**src/rtl/imem_loader_pkg.sv**
```systemverilog
// Shared types and constants for the instruction-memory loader.
package imem_loader_pkg;

    // Loader FSM encoding; values are fixed so state dumps read consistently.
    typedef enum logic [1:0] {
        IDLE  = 2'd0,
        RECV  = 2'd1,
        WRITE = 2'd2,
        DONE  = 2'd3
    } state_e;

    localparam int unsigned BYTES_PER_WORD = 4;
    localparam logic [31:0] END_SENTINEL   = 32'h0000_0000;

    // Byte address of a word index (words are 4-byte aligned).
    function automatic logic [31:0] word_addr(input logic [31:0] idx);
        return idx << 2;
    endfunction

endpackage

```
**src/rtl/imem_word_assembler.sv**
```systemverilog
// Shifts incoming bytes into a little-endian 32-bit word.
// word_ready pulses combinationally in the cycle the last byte of a word is
// accepted; word_next is the word including that byte.
module imem_word_assembler
    import imem_loader_pkg::*;
(
    input  logic        clk,
    input  logic        reset,
    input  logic        clear,
    input  logic        accept,
    input  logic [7:0]  in_data,
    output logic [31:0] word_next,
    output logic        word_ready
);

    localparam int unsigned CNT_W = $clog2(BYTES_PER_WORD);

    logic [CNT_W-1:0] byte_cnt_q, byte_cnt_d;
    logic [31:0]      word_q, word_d;

    // Place each accepted byte in its lane; the counter wraps after the last lane.
    always_comb begin
        byte_cnt_d = byte_cnt_q;
        word_d     = word_q;
        word_ready = 1'b0;
        if (clear) begin
            byte_cnt_d = '0;
        end else if (accept) begin
            word_d[{byte_cnt_q, 3'b000} +: 8] = in_data;
            byte_cnt_d = byte_cnt_q + 1'b1;
            word_ready = (byte_cnt_q == CNT_W'(BYTES_PER_WORD - 1));
        end
    end

    // Byte counter and word register.
    always_ff @(posedge clk) begin
        if (reset) begin
            byte_cnt_q <= '0;
            word_q     <= '0;
        end else begin
            byte_cnt_q <= byte_cnt_d;
            word_q     <= word_d;
        end
    end

    assign word_next = word_d;

endmodule

```
**src/rtl/imem_loader.sv**
```systemverilog
// Loads a byte stream into instruction memory as little-endian words at
// addresses 0,4,8,... while holding the CPU in reset. Loading stops after the
// all-zero sentinel word is written or after word index TAM is written.
// Optional: define IMEM_LOADER_CHECKSUM_EN for a running 32-bit word sum.
//
// Byte handshake: a byte is transferred on a rising clk edge where
// in_valid && in_ready; in_ready is high only in RECV, and the producer must
// hold in_data stable while in_valid is high and in_ready is low.
module imem_loader
    import imem_loader_pkg::*;
#(
    parameter int unsigned TAM = 4
) (
    input  logic        clk,
    input  logic        reset,
    input  logic        start,
    input  logic        in_valid,
    input  logic [7:0]  in_data,
    output logic        in_ready,
    output logic        wr_en,
    output logic [31:0] wr_addr,
    output logic [31:0] wr_data,
    output logic        busy,
    output logic        done,
    output logic        full,
    output logic        cpu_hold,
    output logic [31:0] checksum
);

    localparam int unsigned IDX_W = (TAM > 0) ? $clog2(TAM + 1) : 1;

    state_e           state_q, state_d;
    logic [IDX_W-1:0] word_idx_q, word_idx_d;
    logic             full_q, full_d;
    logic             wr_en_q, wr_en_d;
    logic [31:0]      wr_addr_q, wr_addr_d;
    logic [31:0]      wr_data_q, wr_data_d;

    logic             launch;
    logic             accept;
    logic             word_ready;
    logic [31:0]      word_next;

    // A start is only honoured when no load is in progress.
    assign launch   = start && ((state_q == IDLE) || (state_q == DONE));
    assign in_ready = (state_q == RECV);
    assign accept   = in_valid && in_ready;

    imem_word_assembler u_asm (
        .clk        (clk),
        .reset      (reset),
        .clear      (launch),
        .accept     (accept),
        .in_data    (in_data),
        .word_next  (word_next),
        .word_ready (word_ready)
    );

    // Next-state logic; the write strobe, address and data are registered so
    // they appear in the single WRITE cycle after the last byte.
    always_comb begin
        state_d    = state_q;
        word_idx_d = word_idx_q;
        full_d     = full_q;
        wr_en_d    = 1'b0;
        wr_addr_d  = wr_addr_q;
        wr_data_d  = wr_data_q;
        case (state_q)
            IDLE, DONE: begin
                if (start) begin
                    state_d    = RECV;
                    word_idx_d = '0;
                    full_d     = 1'b0;
                end
            end
            RECV: begin
                if (word_ready) begin
                    state_d   = WRITE;
                    wr_en_d   = 1'b1;
                    wr_addr_d = word_addr(32'(word_idx_q));
                    wr_data_d = word_next;
                end
            end
            WRITE: begin
                if (wr_data_q == END_SENTINEL) begin
                    state_d = DONE;
                end else if (word_idx_q == IDX_W'(TAM)) begin
                    state_d = DONE;
                    full_d  = 1'b1;
                end else begin
                    state_d    = RECV;
                    word_idx_d = word_idx_q + 1'b1;
                end
            end
            default: state_d = IDLE;
        endcase
    end

    // State and output registers.
    always_ff @(posedge clk) begin
        if (reset) begin
            state_q    <= IDLE;
            word_idx_q <= '0;
            full_q     <= 1'b0;
            wr_en_q    <= 1'b0;
            wr_addr_q  <= '0;
            wr_data_q  <= '0;
        end else begin
            state_q    <= state_d;
            word_idx_q <= word_idx_d;
            full_q     <= full_d;
            wr_en_q    <= wr_en_d;
            wr_addr_q  <= wr_addr_d;
            wr_data_q  <= wr_data_d;
        end
    end

`ifdef IMEM_LOADER_CHECKSUM_EN
    logic [31:0] checksum_q, checksum_d;

    // Sum every written word, sentinel included; cleared when a load starts.
    always_comb begin
        checksum_d = checksum_q;
        if (launch) begin
            checksum_d = '0;
        end else if (state_q == WRITE) begin
            checksum_d = checksum_q + wr_data_q;
        end
    end

    // Checksum register.
    always_ff @(posedge clk) begin
        if (reset) begin
            checksum_q <= '0;
        end else begin
            checksum_q <= checksum_d;
        end
    end

    assign checksum = checksum_q;
`else
    assign checksum = '0;
`endif

    // A reset arriving during WRITE must not let the strobe through.
    assign wr_en    = wr_en_q && !reset;
    assign wr_addr  = wr_addr_q;
    assign wr_data  = wr_data_q;
    assign busy     = (state_q == RECV) || (state_q == WRITE);
    assign done     = (state_q == DONE);
    assign full     = full_q;
    assign cpu_hold = (state_q != DONE);

endmodule

```
**config.mk**
```make
export PLATFORM = asap7
export DESIGN_NAME = imem_loader
export DESIGN_NICKNAME = d
export VERILOG_FILES = /design/src/rtl/imem_loader_pkg.sv /design/src/rtl/imem_word_assembler.sv /design/src/rtl/imem_loader.sv
export SDC_FILE = /design/constraint.sdc
export NUM_CORES = 1
export LEC_CHECK = 0
export BUFFER_PORTS_ARGS = -buffer_cell BUFx2_ASAP7_75t_R
export CAP_MARGIN = 30
export CORE_ASPECT_RATIO = 0.6
export CORE_MARGIN = 2
export CORE_UTILIZATION = 48
export CORNER = TC
export DETAILED_ROUTE_END_ITERATION = 10
export PLACE_DENSITY = 0.78
export SYNTH_ARGS = -nofsm -noshare
export SYNTH_HDL_FRONTEND = slang
export SYNTH_SLANG_ARGS = --single-unit
```
**constraint.sdc**
```tcl
# times in ps, capacitances in fF
create_clock -name clk -period 275 [get_ports clk]
set_clock_uncertainty 15 [all_clocks]
set_input_delay 13.75 -clock clk [delete_from_list [all_inputs] [get_ports clk]]
set_output_delay 13.75 -clock clk [all_outputs]
set_load 2 [all_outputs]
```
==> run_results.csv, run 1 <==
group,metric,value,unit
status,status,"finished clean",
power,p_leak,0.0577,uW
detailed_routing,wl_per_cell,1.94,microns
clocking,post_cts_resized,0,
critical_path,crit_required,308,ps
logic_synthesis,syn_area_per_cell,0.119,sq um
min_path,hp-class,"input pin to flop",
timing,fmax,3.68,GHz
power,powerDensity,11000,nW/um^2
logic_synthesis,synth_comb_area_leader,"simple AND/OR/NAND/NOR gates",
logic_synthesis,synth_compound_area_share,16.2,%
job,drv_cap,0,
global_routing,grt_use_total,6.50,%
logic_synthesis,synthCells,413,
logic_synthesis,synth_top_area_share,40.5,%
die,die_y,11.8,microns
global_routing,grt_pass1_vias,3199,
logic_synthesis,yosysTopAreaCell,"DFFHQNx1",
clocking,htreeDepth,3,
logic_synthesis,syn-cell-area,49.0,sq um
logic_synthesis,synth_area_leaders,"DFFHQNx1, BUFx2, OA211x2, NAND2x1, INVx1",
detailed_routing,ant_nets,0,
critical_path,start_kind,"flop",
placed_design,port_buffers,52,
logic_synthesis,synthSimpleGateAreaFrac,23.0,%
die,start_util,50.0,%
global_routing,grt_max_degree,51,
detailed_routing,drt_iter0_markers,93,
placed_design,routabilityCongestion,0.534,
placed_design,place_ws,-2.17,ps
logic_synthesis,synth-seq-cells,68,
logic_synthesis,yosysWarningCount,1,
timing,fin_ws,3.08,ps
detailed_routing,drt-pass1-iter-count,4,
logic_synthesis,yosys.area_share.xor_xnor,0.655,%
timing,final.min_clock_period,272,ps
die,ios,114,
global_routing,grt_pass1_wl,1.64,mm
clocking,clk_pin_slew,23,ps
timing,setup_viol_count_final,0,
timing,slew_viol_final,0,
clocking,cts_buffer_depth,2,
detailed_routing,dr_total_vias,3446,
detailed_routing,wirelength,1.08,mm
logic_synthesis,synth_cell_types,31,
logic_synthesis,ys_seq_area_share,40.5,%
layout,n_antenna_cell,0,
timing,hold_viol_final,0,
timing,worst_pin_slew,122,ps
critical_path,arrival,305,ps
die,die-area,202,sq um
placed_design,hpwl,825,microns
clocking,cts_tree,"built",
critical_path,end_kind,"flop",
critical_path,worst-path-max-fanout,6,
layout,layout-drive-gt1-share,38.7,%
layout,syn_to_final_growth,15.7,%
timing,rsz0062_at_grt,"true",
layout,layout.nets,508,
power,peakVddDrop,3.15,mV
detailed_routing,viasPerCell,6.19,
critical_path,worstSetupPathType,"flop to flop",
clocking,clock-root-buffer,"BUFx4",
clocking,clkSinkCount,68,
layout,post-route-util,57.9,%
timing,relSlewSlack,61.9,%
clocking,insertion_delay,64,ps
layout,fill_cells,546,
logic_synthesis,synth_fa_ha_area_share,0.268,%
placed_design,place_area,52.5,sq um
global_routing,overflow,0,
timing,setup_tns,0,ps
layout,stdcell_area,56.7,sq um
die,rows,28,
die,core_region_area,98.0,sq um
clocking,cts_buffers,9,
detailed_routing,drc_errors,0,
timing,fin_crit_sh,98.9,%
die,die_w,17.0,microns
## stage by stage
| stage | power (uW) | instances | hold WS (ps) |
|---|---|---|---|
| after global placement | 366 | 516 | 28.8 |
| after detailed placement | 366 | 516 | 29.8 |
| after floorplan | 371 | 473 | 16.8 |
| after CTS | 625 | 555 | 4.38 |
| after global routing | 640 | 557 | 3.86 |
| final | 625 | 557 | 6.23 |
## registers in the layout (all words and copies together), names as in the netlist
signal and cells:
state_q 2, u_asm.byte_cnt_q 2, wr_en_q 1, wr_addr 3, wr_data 32, u_asm.word_q 24
word_idx_q 3, full 1
## where the power goes
group,leakage [uW],switching (uW),internal [uW]
Combinational,0.0396,38.0,23.5
Sequential,0.0150,2.96,296
Clock,0.00312,105,160
## worst paths after layout
check	slack (ps)	cells past startpoint	to	startpoint
setup / recovery	3	6	state_q[1]	wr_data[4]
hold reg to reg	48	3	full	full
hold / removal	6	6	wr_data[30]	in_data[6]
setup reg to reg	3	6	state_q[1]	wr_data[4]
## cell families after synthesis
kind of cell,after synthesis
flops,68
xor+xnor,2
other cells,1
buf+inv,149
compound gates,72
fa+ha+maj,1
simple gates,120
## cell usage after synthesis
cell	count
AND2x2	17
AND2x4	1
AND3x1	2
AND4x1	8
AND5x1	4
AND5x2	1
AO21x1	19
AO221x1	1
AOI211x1	2
AOI21x1	2
BUFx2	76
BUFx3	9
BUFx6f	3
DFFHQNx1	68
INVx1	59
INVx2	1
INVx4	1
MAJx2	1
NAND2x1	33
NAND2x2	1
NOR2x1	28
NOR2x2	1
OA211x2	37
OA21x2	9
OAI22x1	2
OR2x2	5
OR3x1	9
OR4x1	9
OR5x1	1
TIELOx1	1
XNOR2x2	2
## layer usage
metal  global-route usage (%)  wire length (microns)  up-vias  share of wire (%)
M1                          -                      -     1376                  -
M2                       14.1                    397     1715                 37
M3                       11.4                    452      270                 42
M4                       3.81                    142       85                 13
M5                       2.85                     87        0                8.1
M6                          0                      0        0                  0
M7                          0                      0        -                  0
## repair_timing
action / CTS / global route
endpoints found under the setup margin: 2 / 6
setup buffers: 2 / 2
hold endpoints to repair: 39 / 0
hold buffers: 21 / 0
pin swaps: 2 / 7
## layout make-up
class | instances | area [sq um] | share of cell area [%]
Tie cell | 61 | 2.67 | 4.71
Inverter | 61 | 2.73 | 4.81
Clock buffer | 16 | 2.32 | 4.09
Timing Repair Buffer | 100 | 7.86 | 13.9
Tap cell | 56 | 1.63 | 2.88
Sequential cell | 68 | 19.8 | 35.0
Multi-Input combinational cell | 195 | 19.6 | 34.6
## worst max-delay path, stage by stage (launching register included)
cell and delay, ps:
DFFHQNx1 57, AND4x1 33, AND5x1 41, AND4x1 39, NAND2x2 16, OA211x2 41
AOI211x1 16
## layout by cell type, fill, tap and decap left out, types with 17 or more instances in the layout
cell type	instances
OA211x2	37
BUFx2	73
AND2x2	17
DFFHQNx1	67
NOR2x1	28
BUFx3	24
NAND2x1	33
INVx1	59
AO21x1	19
TIELOx1	61
No activity file was read; power rests on OpenSTA's default activity.
==> inputs of run 2 (changes only) <==
--- a/config.mk
+++ b/config.mk
@@ -5,6 +5,7 @@
 export SDC_FILE = /design/constraint.sdc
 export NUM_CORES = 1
 export LEC_CHECK = 0
+export ABC_AREA = 1
 export BUFFER_PORTS_ARGS = -buffer_cell BUFx2_ASAP7_75t_R
 export CAP_MARGIN = 30
 export CORE_ASPECT_RATIO = 0.6
@@ -12,6 +13,7 @@
 export CORE_UTILIZATION = 48
 export CORNER = TC
 export DETAILED_ROUTE_END_ITERATION = 10
+export MAX_ROUTING_LAYER = M5
 export PLACE_DENSITY = 0.78
 export SYNTH_ARGS = -nofsm -noshare
 export SYNTH_HDL_FRONTEND = slang
==> run 2 against run 1 <==
Effect of this change:
- final area increased by 2.0%
- combinational power increased by 38%
- clock power decreased by 31%
- sequential share of layout area decreased by 0.70 points
- maximum frequency increased by 1.8%
==> run_results.csv, run 2 <==
group,metric,value,unit
min_path,min_from,"in_data[7]",
logic_synthesis,synth_area_leaders,"DFFHQNx1, NAND2x1, BUFx2, AOI21x1, NOR2x1",
timing,setup_tns,0,ps
detailed_routing,wl_m4,107,microns
logic_synthesis,synth_top_area_share,38.0,%
clocking,insertion_delay,61,ps
logic_synthesis,synthTopCellsByCount,"BUFx2, DFFHQNx1, NAND2x1",
placed_design,routabilityCongestion,0.617,
placed_design,hpwl,845,microns
timing,rsz0062_at_grt,"false",
critical_path,start_kind,"flop",
critical_path,worstSetupPathType,"flop to flop",
layout,largest_reg_flops,32,
die,ios,114,
timing,fin_crit_sh,97.2,%
layout,n_antenna_cell,0,
logic_synthesis,yosysTopAreaCell,"DFFHQNx1",
logic_synthesis,async_flop_share,0,%
detailed_routing,wl_m3,452,microns
power,powerDensity,9850,nW/um^2
detailed_routing,wl_per_cell,1.90,microns
timing,slew_viol_final,0,
die,die-area,211,sq um
detailed_routing,wirelength,1.09,mm
job,drv_cap,0,
critical_path,arrival,307,ps
die,die_w,17.5,microns
logic_synthesis,syn-cell-area,52.2,sq um
critical_path,timing.rr.start,"state_q[1]",
logic_synthesis,ys_seq_area_share,38.0,%
clocking,htreeDepth,3,
status,status,"finished clean",
clocking,clk_pin_slew,20,ps
power,pwr-share-seq,52.9,%
timing,worst_pin_slew,95.8,ps
die,core_region_area,105,sq um
critical_path,cpMaxStageDelayCell,"DFFHQNx1",
logic_synthesis,synthCells,434,
timing,hold_viol_final,0,
logic_synthesis,synth-seq-cells,68,
detailed_routing,ant_nets,0,
critical_path,path_buf_inv,0,
timing,final.min_clock_period,267,ps
detailed_routing,drt_iter0_markers,43,
logic_synthesis,syn_area_per_cell,0.120,sq um
power,p_leak,0.0542,uW
power,peakVddDrop,2.57,mV
logic_synthesis,synth_top_flop_cell,"DFFHQNx1",
global_routing,grt_use_total,8.09,%
global_routing,grt_max_degree,38,
clocking,clock-root-buffer,"BUFx4",
die,rows,29,
power,p_clk_share,32.2,%
die,start_util,49.7,%
clocking,cts_tree,"built",
layout,layout.nets,522,
layout,syn_to_final_growth,10.8,%
min_path,hp-class,"input pin to flop",
timing,whs,4.37,ps
power,power.total,569,uW
detailed_routing,dr_total_vias,3456,
detailed_routing,drt-pass1-iter-count,4,
detailed_routing,drc_errors,0,
power,switching_share,27.3,%
timing,setup_viol_count_final,0,
critical_path,worst-path-max-fanout,16,
detailed_routing,viasPerCell,6.04,
logic_synthesis,synthMostInstantiatedCell,"BUFx2",
global_routing,overflow,0,
timing,fmax,3.74,GHz
power,p_int,414,uW
critical_path,max_stage_delay,71,ps
layout,layout-drive-gt1-share,29.8,%
global_routing,grt_pass1_vias,3247,
critical_path,crit_required,315,ps
logic_synthesis,synth_cell_types,27,
placed_design,port_buffers,52,
clocking,clkSinkCount,68,
timing,relSlewSlack,70.1,%
critical_path,crit_path_cell_trace,"AND3x4 > NAND2x2 > NOR2x2 > NAND2x1 > OA21x2 > NOR2x1",
logic_synthesis,yosysWarningCount,1,
die,die_y,12.1,microns
detailed_routing,topRoutingLayerUsed,"M5",
power,p_switching,155,uW
detailed_routing,wl_m2,422,microns
critical_path,crit_family,"simple AND/OR/NAND/NOR gates",
layout,final_common_cell,"BUFx2",
clocking,cts_buffer_depth,2,
clocking,cts_buffers,9,
global_routing,grt_pass1_wl,1.66,mm
power,p_comb_share,14.9,%
critical_path,crit_start,"state_q[1]",
critical_path,end_kind,"flop",
layout,final_cell_mix,"BUFx2, DFFHQNx1, NAND2x1, TIELOx1, INVx1",
==> run 2: cell types whose count changed in the layout (fill, tap and decap cells not counted), moves of 9 or more <==
cell	change
AND2x2	-11
AOI21x1	+36
BUFx3	-19
INVx1	-13
NAND2x1	+34
NOR2x1	+11
OA211x2	-37
OA21x2	+24
OR4x1	-9
==> run 2: area by class of cell <==
cell class,count,area (sq um)
Clock buffer,14,1.41
Clock inverter,1,0.0729
Fill cell,596,47.1
Inverter,51,2.46
Multi-Input combinational cell,233,23.1
Sequential cell,68,19.8
Tap cell,58,1.69
Tie cell,61,2.67
Timing Repair Buffer,86,6.56
==> run 2: timing repair <==
item	4_1_cts	5_1_grt
hold endpoints to repair	62	0
hold buffers	26	0
setup buffers	0	2
endpoints found under the setup margin	0	20
gates resized for setup	0	1
==> run 2: tightest hold or removal path, stage by stage <==
cell and delay (ps):
BUFx2 15, BUFx2 23, NAND2x1 14, OA21x2 20
AOI21x1 9
==> run 2: cell families (layout without fill, tap and decap cells) <==
logic type | Yosys count | after routing | share of synthesized area, %
flip-flops | 68 | 68 | 38.0
AO/OA/AOI/OAI | 103 | 103 | 20.7
AND/OR/NAND/NOR | 130 | 130 | 23.6
other | 1 | 61 | 0.0838
buffers and inverters | 132 | 152 | 17.6
==> run 2: final timing paths <==
check	to	slack (ps)	cells past startpoint
worst min register to register	wr_data[17]	51	2
worst min-delay path	wr_data[15]	4	5
worst max-delay path	u_asm.word_q[22]	8	6
worst max register to register	u_asm.word_q[22]	8	6
==> run 2: per-stage QoR <==
step	worst slack (ps)	utilization, %	area (sq um)	std cells
global route	0.0600	55.1	57.8	572
CTS	7.68	54.9	57.6	570
finish	7.83	55.1	57.8	572
detailed placement	5.63	51.7	54.2	529
global placement	9.07	51.7	54.2	529
floorplan	3.91	-	54.8	494
==> run 2: power groups by stage <==
stage / logic [uW] / registers [uW] / clock network (uW)
2_1_floorplan: 76.7 / 314 / 0
3_3_place_gp: 75.3 / 313 / 0
3_5_place_dp: 75.7 / 313 / 0
4_1_cts: 82.2 / 301 / 187
5_1_grt: 89.2 / 301 / 197
6_report: 84.7 / 301 / 183
==> run 2: metal layers <==
metal	vias up	GRT usage, %
M1	1378	-
M2	1772	13.9
M3	211	10.5
M4	95	2.80
M5	0	3.65
M6	0	-
M7	-	-
==> inputs of run 3 (changes only) <==
--- a/config.mk
+++ b/config.mk
@@ -8,13 +8,15 @@
 export ABC_AREA = 1
 export BUFFER_PORTS_ARGS = -buffer_cell BUFx2_ASAP7_75t_R
 export CAP_MARGIN = 30
+export CELL_PAD_IN_SITES_DETAIL_PLACEMENT = 0
+export CELL_PAD_IN_SITES_GLOBAL_PLACEMENT = 1
 export CORE_ASPECT_RATIO = 0.6
 export CORE_MARGIN = 2
-export CORE_UTILIZATION = 48
+export CORE_UTILIZATION = 36
 export CORNER = TC
 export DETAILED_ROUTE_END_ITERATION = 10
 export MAX_ROUTING_LAYER = M5
-export PLACE_DENSITY = 0.78
+export PLACE_DENSITY_LB_ADDON = 0.1
 export SYNTH_ARGS = -nofsm -noshare
 export SYNTH_HDL_FRONTEND = slang
 export SYNTH_SLANG_ARGS = --single-unit
==> run 3 against run 2 <==
Effect of this change:
- clock-buffer cell count up 2
- die area rose by 24%
- sequential share of layout area decreased by 0.83 points
- via count down 2.3%
- global-route usage shrank 0.93 points
- worst hold slack lost 2.1 ps
- critical path depth increased by 1
- power is 15% higher
==> run_results.csv, run 3 (synthesized netlist as in run 2, its figures left out) <==
group,metric,value,unit
timing,hold_viol_final,0,
global_routing,grt_use_total,7.16,%
clocking,cts_buffer_depth,2,
critical_path,crit_start,"state_q[0]",
critical_path,timing.rr.start,"state_q[0]",
power,p_leak,0.0564,uW
placed_design,place_area,54.5,sq um
detailed_routing,wirelength,1.19,mm
timing,fmax,3.74,GHz
clocking,insertion_delay,63,ps
die,rows,33,
clocking,cts_buffers,9,
die,ios,114,
timing,setup_tns,0,ps
timing,fin_crit_sh,97.2,%
power,p_int,491,uW
layout,multiInputGateArea,23.1,sq um
detailed_routing,drt_iter0_markers,56,
timing,setup_viol_count_final,0,
critical_path,arrival,307,ps
min_path,min_from,"start",
die,die-area,260,sq um
global_routing,overflow,0,
power,pwr-share-seq,45.8,%
power,peakVddDrop,2.99,mV
clocking,clk_pin_slew,22,ps
clocking,clkSinkCount,68,
critical_path,worst-path-max-fanout,11,
critical_path,worstSetupPathType,"flop to flop",
power,p_comb_share,13.0,%
die,die_y,13.3,microns
layout,layout.nets,523,
placed_design,hpwl,881,microns
detailed_routing,wl_m2,538,microns
power,p_clk_share,41.2,%
timing,rsz0062_at_grt,"false",
power,p_switching,165,uW
global_routing,grt_pass1_wl,1.80,mm
die,die_w,19.5,microns
detailed_routing,ant_nets,0,
clocking,cts_tree,"built",
layout,fill_cells,732,
clocking,htreeDepth,3,
detailed_routing,viasPerCell,5.80,
clocking,clock-root-buffer,"BUFx4",
layout,n_antenna_cell,0,
critical_path,end_kind,"flop",
status,status,"finished clean",
placed_design,port_buffers,52,
detailed_routing,drt-pass1-iter-count,4,
layout,final_common_cell,"BUFx2",
layout,largest_reg_flops,32,
detailed_routing,wl_m4,122,microns
timing,whs,2.29,ps
layout,layout-drive-gt1-share,30.2,%
detailed_routing,wl_m3,443,microns
power,powerDensity,11100,nW/um^2
layout,syn_to_final_growth,13.6,%
min_path,hp-class,"input pin to flop",
power,switching_share,25.1,%
layout,final_cell_mix,"BUFx2, NAND2x1, DFFHQNx1, TIELOx1, INVx1",
layout,register_area,19.8,sq um
critical_path,crit_required,314,ps
placed_design,routabilityCongestion,0.564,
job,drv_cap,0,
die,start_util,37.9,%
timing,slew_viol_final,0,
timing,relSlewSlack,75.6,%
timing,worst_pin_slew,78.0,ps
global_routing,grt_max_degree,38,
detailed_routing,dr_total_vias,3375,
detailed_routing,wl_per_cell,2.04,microns
global_routing,grt_pass1_vias,3191,
detailed_routing,drc_errors,0,
layout,stdcell_area,59.3,sq um
die,core_region_area,138,sq um
timing,final.min_clock_period,267,ps
critical_path,start_kind,"flop",
-- run 3: per-layer routing --
metal  part of all wire, %  vias up  global-route usage, %
M7                       0        -                      -
M6                       0        0                      -
M5                     6.8        0                   2.20
M4                      10       73                   3.54
M3                      37      195                   8.49
M2                      45     1726                   13.1
M1                       -     1381                      -
-- run 3: power groups by stage --
stage / combinational [uW] / clock (uW) / sequential, uW
2_1_floorplan: 76.7 / 0 / 314
3_5_place_dp: 76.9 / 0 / 313
4_1_cts: 82.7 / 275 / 301
3_3_place_gp: 77.0 / 0 / 313
5_1_grt: 90.6 / 285 / 301
6_report: 85.0 / 270 / 301
-- run 3: worst paths after layout --
path / end / slack, ps / cells past startpoint
setup / recovery: wr_data[27] / 8 / 7
hold / removal: state_q[1] / 2 / 6
setup reg to reg: wr_data[27] / 8 / 7
hold reg to reg: wr_data[13] / 50 / 2
-- run 3: critical path, cell delays in order, from the launching register on --
cell,delay (ps)
DFFHQNx1,65
INVx4,14
AND3x4,31
AND3x4,40
BUFx3,40
NAND2x1,16
AOI21x1,13
BUFx2,20
-- run 3: cell type report --
type | count | area share (%)
Multi-Input combinational cell | 233 | 39.0
Sequential cell | 68 | 33.5
Timing Repair Buffer | 87 | 11.3
Inverter | 51 | 4.50
Tie cell | 61 | 4.50
Clock buffer | 16 | 3.99
Tap cell | 66 | 3.25
-- run 3: timing repair --
| action | 4_1_cts | 5_1_grt |
|---|---|---|
| setup endpoints to repair | 0 | 18 |
| hold buffers | 24 | 2 |
| setup buffers | 0 | 3 |
| hold endpoints to repair | 55 | 2 |
| resized for setup | 0 | 3 |
-- run 3: stage by stage --
stage	cells	utilization (%)	power, uW	setup slack [ps]
after global routing	582	43.1	676	1.63
after CTS	577	42.6	658	4.28
after floorplan	494	-	391	3.91
final	582	43.1	656	7.61
after detailed placement	537	39.6	390	2.42
after global placement	537	39.6	390	5.36
